File: src/rtl/vthernet_pkg.sv
// Shared constants for the vthernet receive path.
//   OCT          : byte width
//   DEF_*        : default buffer geometry (2 banks x 1024 bytes)
//   rx_state_e   : receive-buffer FSM states
package vthernet_pkg;
  localparam int OCT         = 8;
  localparam int DEF_ADDR_W  = 11;
  localparam int DEF_MAX_LEN = 1024;
  localparam int DEF_LEN_W   = 11;

  typedef enum logic [1:0] {
    IDLE = 2'd0,
    FILL = 2'd1,
    DROP = 2'd2
  } rx_state_e;
endpackage

File: src/rtl/rx_bank_ctrl.sv
// Two-entry ping-pong bank bookkeeping for the UDP receive buffer.
// Holds per-bank valid/len/ovf, the write-bank and read-bank pointers, and
// resolves commit (from the fill side) against rel (from the host).
// Ports:
//   RX_CLK, rst_n          clock, synchronous active-low reset
//   commit/commit_len/ovf  latch the current write bank as a finished datagram
//   rel                    host frees the head bank (ignored if none pending)
//   wr_bank, wr_free       bank the next frame goes to, and whether it is empty
//   rx_irq                 any bank pending
//   rd_bank/rd_len/rd_ovf  head datagram view (len/ovf zero when idle)
import vthernet_pkg::*;

module rx_bank_ctrl #(
  parameter int LEN_W = DEF_LEN_W
) (
  input  logic             RX_CLK,
  input  logic             rst_n,
  input  logic             commit,
  input  logic [LEN_W-1:0] commit_len,
  input  logic             commit_ovf,
  input  logic             rel,
  output logic             wr_bank,
  output logic             wr_free,
  output logic             rx_irq,
  output logic             rd_bank,
  output logic [LEN_W-1:0] rd_len,
  output logic             rd_ovf
);
  logic [1:0]            vld_q;
  logic [1:0][LEN_W-1:0] len_q;
  logic [1:0]            ovf_q;
  logic                  wr_q, rd_q;
  logic                  rel_ok;

  assign rel_ok = rel & vld_q[rd_q];

  // A commit always targets wr_q, which is empty whenever a commit can occur;
  // a release targets the occupied rd_q. When both fire they touch different
  // banks, so they can be applied independently.
  always_ff @(posedge RX_CLK) begin
    if (!rst_n) begin
      vld_q <= '0;
      len_q <= '0;
      ovf_q <= '0;
      wr_q  <= 1'b0;
      rd_q  <= 1'b0;
    end else begin
      if (commit) begin
        vld_q[wr_q] <= 1'b1;
        len_q[wr_q] <= commit_len;
        ovf_q[wr_q] <= commit_ovf;
        wr_q        <= ~wr_q;
      end
      if (rel_ok) begin
        vld_q[rd_q] <= 1'b0;
        rd_q        <= ~rd_q;
      end
    end
  end

  assign wr_bank = wr_q;
  assign wr_free = ~vld_q[wr_q];
  assign rx_irq  = |vld_q;
  assign rd_bank = rd_q;
  assign rd_len  = vld_q[rd_q] ? len_q[rd_q] : '0;
  assign rd_ovf  = vld_q[rd_q] & ovf_q[rd_q];
endmodule

File: src/rtl/rx_udp_buffer.sv
// UDP payload receive buffer: writes each datagram from the per-byte payload
// stream into one of two ping-pong banks of an external byte RAM, records its
// length/overflow, and raises rx_irq while a committed bank awaits the host.
// Optional feature macro: RX_BUF_DROP_CNT_EN adds drop_cnt[15:0], a saturating
// count of frames discarded because both banks were full.
// Ports:
//   RX_CLK, rst_n                 clock, synchronous active-low reset
//   rx_udp_data_v, rx_udp_data    payload stream, one high run per datagram
//   mem_we, mem_addr, mem_wdata   RAM write port, one cycle after byte accept
//   rel                           host frees the head bank
//   rx_irq, rd_bank, rd_len, rd_ovf  head datagram status
//   drop_cnt                      (RX_BUF_DROP_CNT_EN only) dropped frame count
import vthernet_pkg::*;

module rx_udp_buffer #(
  parameter int ADDR_W  = DEF_ADDR_W,
  parameter int MAX_LEN = DEF_MAX_LEN,
  parameter int LEN_W   = DEF_LEN_W
) (
  input  logic              RX_CLK,
  input  logic              rst_n,
  input  logic              rx_udp_data_v,
  input  logic [OCT-1:0]    rx_udp_data,
  output logic              mem_we,
  output logic [ADDR_W-1:0] mem_addr,
  output logic [OCT-1:0]    mem_wdata,
  input  logic              rel,
  output logic              rx_irq,
  output logic              rd_bank,
  output logic [LEN_W-1:0]  rd_len,
`ifdef RX_BUF_DROP_CNT_EN
  output logic              rd_ovf,
  output logic [15:0]       drop_cnt
`else
  output logic              rd_ovf
`endif
);
  localparam int               OFF_W = ADDR_W - 1;
  localparam logic [LEN_W-1:0] MAX_L = LEN_W'(MAX_LEN);

  rx_state_e         state_q, state_d;
  logic [LEN_W-1:0]  off_q;
  logic              ovf_q;
  logic              acc, start_fill, start_drop, commit;
  logic [LEN_W-1:0]  wr_off;
  logic              wr_bank, wr_free;
  logic              mem_we_q;
  logic [ADDR_W-1:0] mem_addr_q;
  logic [OCT-1:0]    mem_wdata_q;

  always_ff @(posedge RX_CLK) begin
    if (!rst_n) state_q <= IDLE;
    else        state_q <= state_d;
  end

  always_comb begin
    state_d    = state_q;
    acc        = 1'b0;
    start_fill = 1'b0;
    start_drop = 1'b0;
    commit     = 1'b0;
    case (state_q)
      IDLE: if (rx_udp_data_v) begin
        if (wr_free) begin
          state_d    = FILL;
          acc        = 1'b1;
          start_fill = 1'b1;
        end else begin
          state_d    = DROP;
          start_drop = 1'b1;
        end
      end
      FILL: begin
        if (rx_udp_data_v) acc = (off_q < MAX_L);
        else begin
          state_d = IDLE;
          commit  = 1'b1;
        end
      end
      DROP: if (!rx_udp_data_v) state_d = IDLE;
      default: state_d = IDLE;
    endcase
  end

  // The first byte of a frame is written at offset 0 while off_q is still
  // left over from the previous frame.
  assign wr_off = start_fill ? '0 : off_q;

  // off_q counts stored bytes and stops at MAX_LEN, so it doubles as the
  // committed length and can never carry into the bank bit.
  always_ff @(posedge RX_CLK) begin
    if (!rst_n) begin
      off_q <= '0;
      ovf_q <= 1'b0;
    end else if (start_fill) begin
      off_q <= LEN_W'(1);
      ovf_q <= 1'b0;
    end else if (state_q == FILL && rx_udp_data_v) begin
      if (acc) off_q <= off_q + 1'b1;
      else     ovf_q <= 1'b1;
    end
  end

  always_ff @(posedge RX_CLK) begin
    if (!rst_n) begin
      mem_we_q    <= 1'b0;
      mem_addr_q  <= '0;
      mem_wdata_q <= '0;
    end else begin
      mem_we_q <= acc;
      if (acc) begin
        mem_addr_q  <= {wr_bank, wr_off[OFF_W-1:0]};
        mem_wdata_q <= rx_udp_data;
      end
    end
  end

  assign mem_we    = mem_we_q;
  assign mem_addr  = mem_addr_q;
  assign mem_wdata = mem_wdata_q;

  rx_bank_ctrl #(.LEN_W(LEN_W)) u_bank (
    .RX_CLK     (RX_CLK),
    .rst_n      (rst_n),
    .commit     (commit),
    .commit_len (off_q),
    .commit_ovf (ovf_q),
    .rel        (rel),
    .wr_bank    (wr_bank),
    .wr_free    (wr_free),
    .rx_irq     (rx_irq),
    .rd_bank    (rd_bank),
    .rd_len     (rd_len),
    .rd_ovf     (rd_ovf)
  );

`ifdef RX_BUF_DROP_CNT_EN
  logic [15:0] drop_cnt_q;

  // Entering DROP implies both banks are pending, so an increment and a
  // clear (rel with nothing pending) can never coincide.
  always_ff @(posedge RX_CLK) begin
    if (!rst_n)                              drop_cnt_q <= '0;
    else if (start_drop && drop_cnt_q != 16'hFFFF) drop_cnt_q <= drop_cnt_q + 1'b1;
    else if (rel && !rx_irq)                 drop_cnt_q <= '0;
  end

  assign drop_cnt = drop_cnt_q;
`endif
endmodule

File: config.mk
export PLATFORM = asap7
export DESIGN_NAME = rx_udp_buffer
export DESIGN_NICKNAME = d
export VERILOG_FILES = /design/src/rtl/vthernet_pkg.sv /design/src/rtl/rx_bank_ctrl.sv /design/src/rtl/rx_udp_buffer.sv
export SDC_FILE = /design/constraint.sdc
export NUM_CORES = 1
export LEC_CHECK = 0
export CORE_MARGIN = 1.2
export CORE_UTILIZATION = 50
export CORNER = WC
export CTS_CLUSTER_SIZE = 8
export DETAILED_ROUTE_END_ITERATION = 10
export DONT_BUFFER_PORTS = 1
export GPL_TIMING_DRIVEN = 0
export PLACE_DENSITY_LB_ADDON = 0.15
export REMOVE_ABC_BUFFERS = 1
export SYNTH_ARGS = -nofsm -noshare
export SYNTH_HDL_FRONTEND = slang
export SYNTH_HIERARCHICAL = 1
export SYNTH_MINIMUM_KEEP_SIZE = 0
export SYNTH_SLANG_ARGS = --single-unit
File: constraint.sdc
# times in ps, capacitances in fF
create_clock -name RX_CLK -period 720 [get_ports RX_CLK]
set_input_delay 36 -clock RX_CLK [delete_from_list [all_inputs] [get_ports RX_CLK]]
set_output_delay 36 -clock RX_CLK [all_outputs]
set_load 2 [all_outputs]
==> qor.txt, run 1 <==
drt drc: 0
status: finished, final reports clean
Placement Cell Area: 40.1 um2
Worst Clk Skew: 9.02 ps
Num CTS Buffers: 9
Reg power frac: 0.544
core region area: 85.3 um2
cell row count: 34
GP Congestion: 0.530
ANT cells: 0
CP cell instances: AND2x2 -> AO21x1 -> AND4x1 -> AO31x2 -> OR2x2 -> OA211x2 -> BUFx2
aggregate global-route resource usage: 0.0668
Slowest cell on crit path: DFFHQNx1
Power Density: 3730 nW/um2
Power Total: 0.000162 W
vias: 2686
detailed placer's ending HPWL: 484 um
setup_tns: 0 ps
worst slack, placed: 174 ps
Sink Count: 62
vias in the first global route: 2473
clock transition at the registers of the reported paths: 51 ps
Compound-Gate Fraction of Synth Area: 0.200
share of the synthesized netlist area taken by xor and xnor gates: 0.00769
# port buffers: 0
WL final: 743 um
clock power share: 0.325
Max clock buf depth: 2
Final Hold Viols: 0
fin. max-slew vios: 0
required time worst endpoint: 794 ps
Critical path buffers and inverters: 1
Arr. time, crit path: 638 ps
leading area contributor after synthesis: DFFHQNx1
Seq/Total Area, Yosys: 0.414
Max Freq: 1770 MHz
H-tree Lvls: 3
Largest stage delay, worst path: 178 ps
die width: 11.7 um
Sw Ratio: 0.259
Worst setup EP type: register
postcts setup bufs: 0
Post-Synthesis Cells: 356
leakage power: 517 nW
Crit Path Class: reg -> reg
unrepaired setup endpoints after global routing: no
Clock Latency Late Sink: 93 ps
Comb power frac: 0.131
final antenna-violating net count: 0
die outline height: 11.7 um
Worst setup SP type: register
yosys warns: 33
final worst slack: 157 ps
combinational family with the most area after synthesis: compound AO/OA/AOI/OAI gates
delay-heaviest family, CP: simple AND/OR/NAND/NOR gates
fin crit period: 563 ps
cell-internal power: 0.000119 W
Finished Cell Area: 43.3 um2
Tcrit/Tclk final: 0.783
Slew HR: 0.282
fraction of the mapped netlist area in adder cells: 0
Iter 0 DRT Violations: 84
I/O Pins: 46
global-route wire length before repair: 1170 um
Die Area: 138 um2
largest cells by area after synthesis: DFFHQNx1, OA211x2, BUFx2
final-stage net count: 335
simple-gate share of the synthesized area: 0.189
TritonCTS clock tree: done
P_sw: 0.0000419 W
DR WL/cell: 1.88 um
Yosys cell types: 33
crit-path max FO: 16
via/cell ratio: 6.78
Initial Util: 0.512
share of cells above drive strength 1: 0.375
min-delay worst type: in -> reg
FF+latch count, synth: 62
largest net degree at the start of global routing: 44
worst-margin pin slew: 230 ps
DRT Pass-1 Iters: 2
mapped cell area: 43.6 um2
root buf cell: BUFx2
top-area cell type share of the netlist area: 0.414
Area Growth Syn to Fin: -0.835%
Final setup viols: 0
Max IR drop VDD: 0.923 mV
FILL cells: 477
total gr overflow: 0
max cap viols: 0
Syn Area/Cell: 0.123 um2
-- what timing repair did --
action / CTS / global route
resized for setup: 0 / 0
setup endpoints to repair: 0 / 0
hold buffers: 23 / 0
hold endpoints to repair: 44 / 0
-- through the flow --
step / cells / utilization / hold slack, ps
after global routing: 396 / 0.507 / 1.39
after global placement: 357 / 0.470 / 41.5
after detailed placement: 357 / 0.470 / 41.9
after floorplan: 289 / - / 39.7
final: 396 / 0.507 / 11.7
after CTS: 396 / 0.507 / 7.89
-- tightest hold or removal path, stage by stage --
cell     delay [ps]
BUFx2            23
OA211x2          46
BUFx2            29
-- final timing paths --
kind             startpoint      endpoint  slack (ps)  depth (start not counted)
max          u_bank/wr_bank  mem_wdata[3]         157                          7
min          rx_udp_data[0]  mem_wdata[0]          12                          3
max reg2reg  u_bank/wr_bank  mem_wdata[3]         157                          7
min reg2reg           ovf_q         ovf_q          80                          1
-- layout by cell type, fill, tap and decap left out, types with 4 or more instances in the layout --
| master | count |
|---|---|
| OR2x2 | 17 |
| AND2x2 | 8 |
| AO21x1 | 5 |
| INVx1 | 57 |
| OAI21x1 | 4 |
| OAI22x1 | 6 |
| NAND2x1 | 20 |
| OA211x2 | 45 |
| BUFx2 | 34 |
| NOR2x1 | 6 |
| OR3x1 | 20 |
| OA21x2 | 4 |
| DFFHQNx1 | 62 |
| AND3x1 | 6 |
| AO32x1 | 6 |
-- registers in the layout, summed over array words and instances, names as in the netlist --
signal / cells
u_bank/len_q: 22
mem_addr: 11
off_q: 11
mem_wdata: 8
state_q: 2
u_bank/ovf_q: 2
u_bank/vld_q: 2
mem_we: 1
ovf_q: 1
u_bank/rd_bank: 1
u_bank/wr_bank: 1
-- kinds of logic (layout without fill, tap and decap cells) --
logic type                count (synthesis)  in the layout
AOI/OAI and AO/OA                        74             74
xor gates and xnor gates                  2              2
buffers and inverters                   128            100
DFF                                      62             62
and+or+nand+nor                          90             90
-- Yosys cell counts, drive strengths merged --
cell,count
OR4,4
OAI21,4
BUF,67
OA21,4
XNOR2,2
AO31,1
NOR3,1
AOI21,3
DFFHQN,62
INV,61
NOR2,6
AND5,1
AO21,5
OAI22,6
OR3,20
AND2,8
AND4,2
NAND2,21
AND3,7
OR2,17
AO32,6
OA211,45
OR5,3
-- layout make-up --
cell class | count | area, um2 | share of cell area
Inverter | 61 | 2.74 | 0.0634
Tap cell | 68 | 1.98 | 0.0458
Timing Repair Buffer | 23 | 1.68 | 0.0388
Clock inverter | 2 | 0.146 | 0.00337
Clock buffer | 14 | 1.33 | 0.0307
Sequential cell | 62 | 18.1 | 0.418
Multi-Input combinational cell | 166 | 17.3 | 0.400
-- per-layer routing --
metal	track usage	wire, um	vias to the layer above
M1	-	-	1065
M2	0.154	320	1465
M3	0.127	341	117
M4	0.0221	49	39
M5	0.0246	32	0
M6	0	0	0
M7	0	0	-
-- power groups by stage --
| stage | logic [W] | registers [W] | clock network, W |
|---|---|---|---|
| after floorplan | 0.0000163 | 0.0000910 | 0 |
| after global placement | 0.0000181 | 0.0000914 | 0 |
| after detailed placement | 0.0000183 | 0.0000914 | 0 |
| after CTS | 0.0000214 | 0.0000879 | 0.0000529 |
| after global routing | 0.0000224 | 0.0000882 | 0.0000559 |
| final | 0.0000212 | 0.0000879 | 0.0000525 |
No activity file was read; power rests on OpenSTA's default activity.
==> run 2: changes to the inputs <==
==> constraint.sdc (replaced) <==
# times in ps, capacitances in fF
create_clock -name RX_CLK -period 505 [get_ports RX_CLK]
set_input_delay 25.25 -clock RX_CLK [delete_from_list [all_inputs] [get_ports RX_CLK]]
set_output_delay 25.25 -clock RX_CLK [all_outputs]
set_load 2 [all_outputs]
==> run 2 against run 1 <==
Net effect:
- wire length up 1.9%
- via count rose by 1.8%
- global-route usage up 0.13 points
- cell count grew 2.5%
- worst setup slack got worse by 110 ps
- die area stayed put
- sequential power increased by 42%
- final area grew 1.9%
- largest power group unchanged
==> qor.txt, run 2 (synthesis results as in run 1) <==
status: finished, final reports clean
utilization of the core after routing: 0.517
detailed placer's ending HPWL: 484 um
Num CTS Buffers: 9
ANT cells: 0
DRT Pass-1 Iters: 2
Die Area: 138 um2
RR Endpoint: mem_wdata[2]
max cap viols: 0
worst-margin pin slew: 191 ps
global-route wire length before repair: 1200 um
most frequent cells in the layout: DFFHQNx1, INVx1, OA211x2
aggregate global-route resource usage: 0.0681
launching point of the worst reg2reg path: u_bank/vld_q[1]
via/cell ratio: 6.73
share of cells above drive strength 1: 0.402
worst slack, placed: -40.8 ps
Area Growth Syn to Fin: 1.04%
setup_tns: 0 ps
max reg flops: 22
placed instance count: 357
Initial Util: 0.512
die width: 11.7 um
total gr overflow: 0
final antenna-violating net count: 0
drt drc: 0
unrepaired setup endpoints after global routing: no
required time worst endpoint: 576 ps
vias: 2734
largest register by flop count: u_bank/len_q
WL final: 757 um
fin crit period: 455 ps
fin. max-slew vios: 0
WL M3: 347 um
Slew HR: 0.403
leakage power: 526 nW
Worst Clk Skew: 9.27 ps
leading cell type in the layout, fill and taps excluded: DFFHQNx1
largest net degree at the start of global routing: 44
Worst setup SP type: register
M2 wire length: 326 um
hold path cells: 4
Clock Latency Late Sink: 93 ps
vias in the first global route: 2482
root buf cell: BUFx2
R2R cell count: 5
HP Start: rx_udp_data_v
Tcrit/Tclk final: 0.901
core region area: 85.3 um2
WHS: 8.84 ps
Iter 0 DRT Violations: 78
GP Congestion: 0.530
Max clock buf depth: 2
TritonCTS clock tree: done
FILL cells: 474
Power Density: 5220 nW/um2
Max IR drop VDD: 1.31 mV
multi-input logic area: 17.4 um2
Worst setup EP type: register
Hold EP: state_q[1]
Routed M4 length: 46 um
I/O Pins: 46
register area: 18.1 um2
DR WL/cell: 1.86 um
final-stage net count: 345
Final setup viols: 0
# port buffers: 0
crit-path max FO: 12
min-delay worst type: in -> reg
final worst slack: 50.0 ps
Crit Path Class: reg -> reg
H-tree Lvls: 3
cell row count: 34
Sink Count: 62
Final Hold Viols: 0
Arr. time, crit path: 526 ps
Reg2Reg Setup Slack: 50 ps
clock transition at the registers of the reported paths: 50 ps
die outline height: 11.7 um
Max Freq: 2200 MHz
Finished Layout Cells: 406
## run 2: changes by cell type in the layout (fill, tap and decap cells not counted)
cell | previous run | this run
NOR2x2 | 0 | 1
NOR2x1 | 6 | 5
AND3x2 | 1 | 2
DFFHQNx1 | 62 | 61
AND3x1 | 6 | 5
DFFHQNx2 | 0 | 1
BUFx2 | 34 | 44
## run 2: routing by layer
metal / part of all wire / vias to the layer above / track usage
M7: 0 / - / 0
M4: 0.061 / 40 / 0.0215
M1: - / 1086 / -
M3: 0.46 / 111 / 0.128
M6: 0 / 0 / 0
M2: 0.43 / 1497 / 0.157
M5: 0.048 / 0 / 0.0265
## run 2: worst max path at each step
stage,startpoint,end,cells after the start
after floorplan,u_bank/wr_bank,off_q[7],6
after global placement,u_bank/wr_bank,off_q[7],6
after CTS,state_q[0],mem_wdata[3],4
final,u_bank/vld_q[1],mem_wdata[2],5
after global routing,u_bank/vld_q[1],mem_wdata[3],5
after detailed placement,u_bank/wr_bank,off_q[7],6
## run 2: power by group
part / leakage, nW / total, W / switching, W / internal (W)
Combinational: 340 / 0.0000307 / 0.0000161 / 0.0000143
Sequential: 162 / 0.000125 / 0.00000317 / 0.000122
Clock: 22.9 / 0.0000745 / 0.0000405 / 0.0000340
Total: 526 / 0.000230 / 0.0000597 / 0.000170
## run 2: critical path, cell delays in order (launching register included)
cell      delay [ps]
DFFHQNx1         126
AO21x1            58
AND4x1            80
AO31x2            85
OR2x2             44
OA211x2           37
## run 2: per-stage QoR
step	total power [W]	area [um2]
5_1_grt	0.000237	44.1
3_5_place_dp	0.000156	40.1
4_1_cts	0.000231	44.1
2_1_floorplan	0.000153	38.1
6_report	0.000230	44.1
3_3_place_gp	0.000156	40.1
## run 2: final cells by class
class	instances	area share
sequential	62	0.411
multi-input combinational	166	0.394
clock buffer	14	0.0301
inverter	61	0.0622
tap	68	0.0450
clock inverter	2	0.00331
timing repair buffer	33	0.0546
## run 2: repair_timing
| action | CTS | global route |
|---|---|---|
| hold buffers | 31 | 0 |
| setup buffers | 2 | 0 |
| endpoints found under the hold margin | 49 | 0 |
| setup endpoints to repair | 27 | 9 |
| gates resized for setup | 2 | 1 |
==> run 3: changes to the inputs <==
--- a/config.mk
+++ b/config.mk
@@ -5,6 +5,7 @@
 export SDC_FILE = /design/constraint.sdc
 export NUM_CORES = 1
 export LEC_CHECK = 0
+export ABC_AREA = 1
 export CORE_MARGIN = 1.2
 export CORE_UTILIZATION = 50
 export CORNER = WC
==> run 3 against run 2 <==
Net effect:
- clock-buffer cell count up 1
- die area up 9.3%
- sequential power about the same
- final area up 21%
- cell count up 19%
- maximum frequency down 5.4%
- via count up 5.4%
- first-iteration DRC count down 21%
- non-clock buffer count up 10
- synthesized area up 12%
- critical path type unchanged
- largest power group unchanged
- highest routed layer unchanged
==> qor.txt, run 3 <==
delay-heaviest family, CP: simple AND/OR/NAND/NOR gates
final antenna-violating net count: 0
WHS: 9.50 ps
share of cells above drive strength 1: 0.340
Levels on crit path: 10
Syn Area/Cell: 0.131 um2
Reg2Reg Setup Slack: 24 ps
yosys warns: 33
Clock Latency Late Sink: 95 ps
utilization of the core after routing: 0.558
share of the synthesized netlist area taken by xor and xnor gates: 0
worst-margin pin slew: 178 ps
Routed M4 length: 38 um
H-tree Lvls: 3
top-area cell type share of the netlist area: 0.371
largest cells by area after synthesis: DFFHQNx1, AOI21x1, OAI21x1
register area: 18.1 um2
core region area: 95.5 um2
root buf cell: BUFx2
total gr overflow: 0
detailed placer's ending HPWL: 517 um
final-stage net count: 419
Slew HR: 0.444
leakage power: 607 nW
cell row count: 36
fin crit period: 481 ps
placed instance count: 427
clock transition at the registers of the reported paths: 51 ps
vias in the first global route: 2859
ANT cells: 0
Hold EP: mem_wdata[3]
DRT Pass-1 Iters: 2
TritonCTS clock tree: done
# port buffers: 0
Max clock buf depth: 2
combinational family with the most area after synthesis: simple AND/OR/NAND/NOR gates
max reg flops: 22
mapped cell area: 48.7 um2
I/O Pins: 46
Max Freq: 2080 MHz
Final Hold Viols: 0
Iter 0 DRT Violations: 62
Tcrit/Tclk final: 0.953
Area Growth Syn to Fin: 9.33%
Sink Count: 62
FILL cells: 508
launching point of the worst reg2reg path: u_bank/wr_bank
DR WL/cell: 1.58 um
Compound-Gate Fraction of Synth Area: 0.235
Arr. time, crit path: 556 ps
Yosys cell types: 26
status: finished, final reports clean
required time worst endpoint: 580 ps
Post-synth top cells: INVx1, DFFHQNx1, AOI21x1
fin. max-slew vios: 0
fraction of the mapped netlist area in adder cells: 0
Crit Path Class: reg -> reg
unrepaired setup endpoints after global routing: no
Largest stage delay, worst path: 113 ps
drt drc: 0
global-route wire length before repair: 1260 um
setup_tns: 0 ps
aggregate global-route resource usage: 0.0653
die outline height: 12.3 um
CP cell instances: BUFx2 -> AND2x2 -> AO21x1 -> AND2x2 -> NAND2x2 -> INVx1 -> NOR2x2 -> OAI21x1 -> AOI21x1 -> BUFx2
WL final: 767 um
Slowest cell on crit path: DFFHQNx2
Finished Layout Cells: 484
multi-input logic area: 24.7 um2
largest net degree at the start of global routing: 29
asr flop ratio synth: 0
largest register by flop count: u_bank/len_q
Worst setup EP type: register
Num CTS Buffers: 9
Initial Util: 0.510
simple-gate share of the synthesized area: 0.269
vias: 2881
Max IR drop VDD: 1.43 mV
M2 wire length: 314 um
Worst Clk Skew: 9.34 ps
hold path cells: 5
Critical path buffers and inverters: 3
most frequent cells in the layout: INVx1, DFFHQNx1, BUFx2
FF+latch count, synth: 62
leading cell type in the layout, fill and taps excluded: INVx1
R2R cell count: 10
Post-Synthesis Cells: 373
via/cell ratio: 5.95
die width: 12.3 um
GP Congestion: 0.525
WL M3: 386 um
ys flop type: DFFHQNx1
Final setup viols: 0
leading area contributor after synthesis: DFFHQNx1
HP Start: rx_udp_data[3]
crit-path max FO: 11
Worst setup SP type: register
min-delay worst type: in -> reg
max cap viols: 0
most instantiated library cell after synthesis: INVx1
Die Area: 151 um2
RR Endpoint: mem_wdata[1]
Power Density: 4820 nW/um2
Seq/Total Area, Yosys: 0.371
run 3: changes by cell type after synthesis, sizes merged, moves of 20 or more:
cell   change
BUF       -46
NOR2      +46
OA211     -45
AOI21     +36
OAI21     +32
OR3       -20
run 3: per-stage QoR:
step           power (W)  instance area, um2  worst slack [ps]
6_report        0.000257                53.3              23.8
5_1_grt         0.000266                53.3              6.60
4_1_cts         0.000258                53.0              2.06
3_5_place_dp    0.000175                48.5              -137
3_3_place_gp    0.000174                48.0              -154
2_1_floorplan   0.000170                45.9             -80.3
run 3: how the worst max path moves through the flow:
stage	from	end	slack, ps
after global placement	u_bank/rd_bank	rd_len[2]	-154
final	u_bank/wr_bank	mem_wdata[1]	24
after floorplan	u_bank/rd_bank	rd_len[1]	-80
after CTS	u_bank/wr_bank	mem_wdata[6]	2
after global routing	u_bank/wr_bank	mem_wdata[1]	7
after detailed placement	u_bank/wr_bank	mem_wdata[7]	-137
run 3: tightest hold or removal path, stage by stage:
cell and delay, ps:
BUFx2 23, BUFx2 27, OAI21x1 17, AOI21x1 13, BUFx2 27
run 3: cell families (layout without fill, tap and decap cells):
kind of cell           after synthesis  in the layout
AND/OR/NAND/NOR                    118            119
AO/OA/AOI/OAI                      101            101
buffers and inverters               92            130
flip-flops                          62             62
run 3: metal layers:
| metal | up-vias | track usage | share of wire |
|---|---|---|---|
| M1 | 1227 | - | - |
| M2 | 1534 | 0.134 | 0.41 |
| M3 | 83 | 0.137 | 0.50 |
| M4 | 37 | 0.0222 | 0.050 |
| M5 | 0 | 0.0240 | 0.037 |
| M6 | 0 | 0 | 0 |
| M7 | - | 0 | 0 |
run 3: timing repair:
item	CTS	global route
setup buffers	5	0
hold endpoints to repair	52	3
setup endpoints to repair	51	8
hold buffers	33	2
cloned	0	1
run 3: power breakdown:
group	internal (W)	total, W	switching (W)
combinational	0.0000194	0.0000504	0.0000306
sequential	0.000123	0.000127	0.00000394
clock	0.0000387	0.0000796	0.0000409
run 3: cell type report:
cell class / count / share of cell area
sequential: 62 / 0.340
clock inverter: 1 / 0.00137
tap: 72 / 0.0394
timing repair buffer: 43 / 0.0659
clock buffer: 15 / 0.0287
inverter: 71 / 0.0610
multi-input combinational: 220 / 0.464
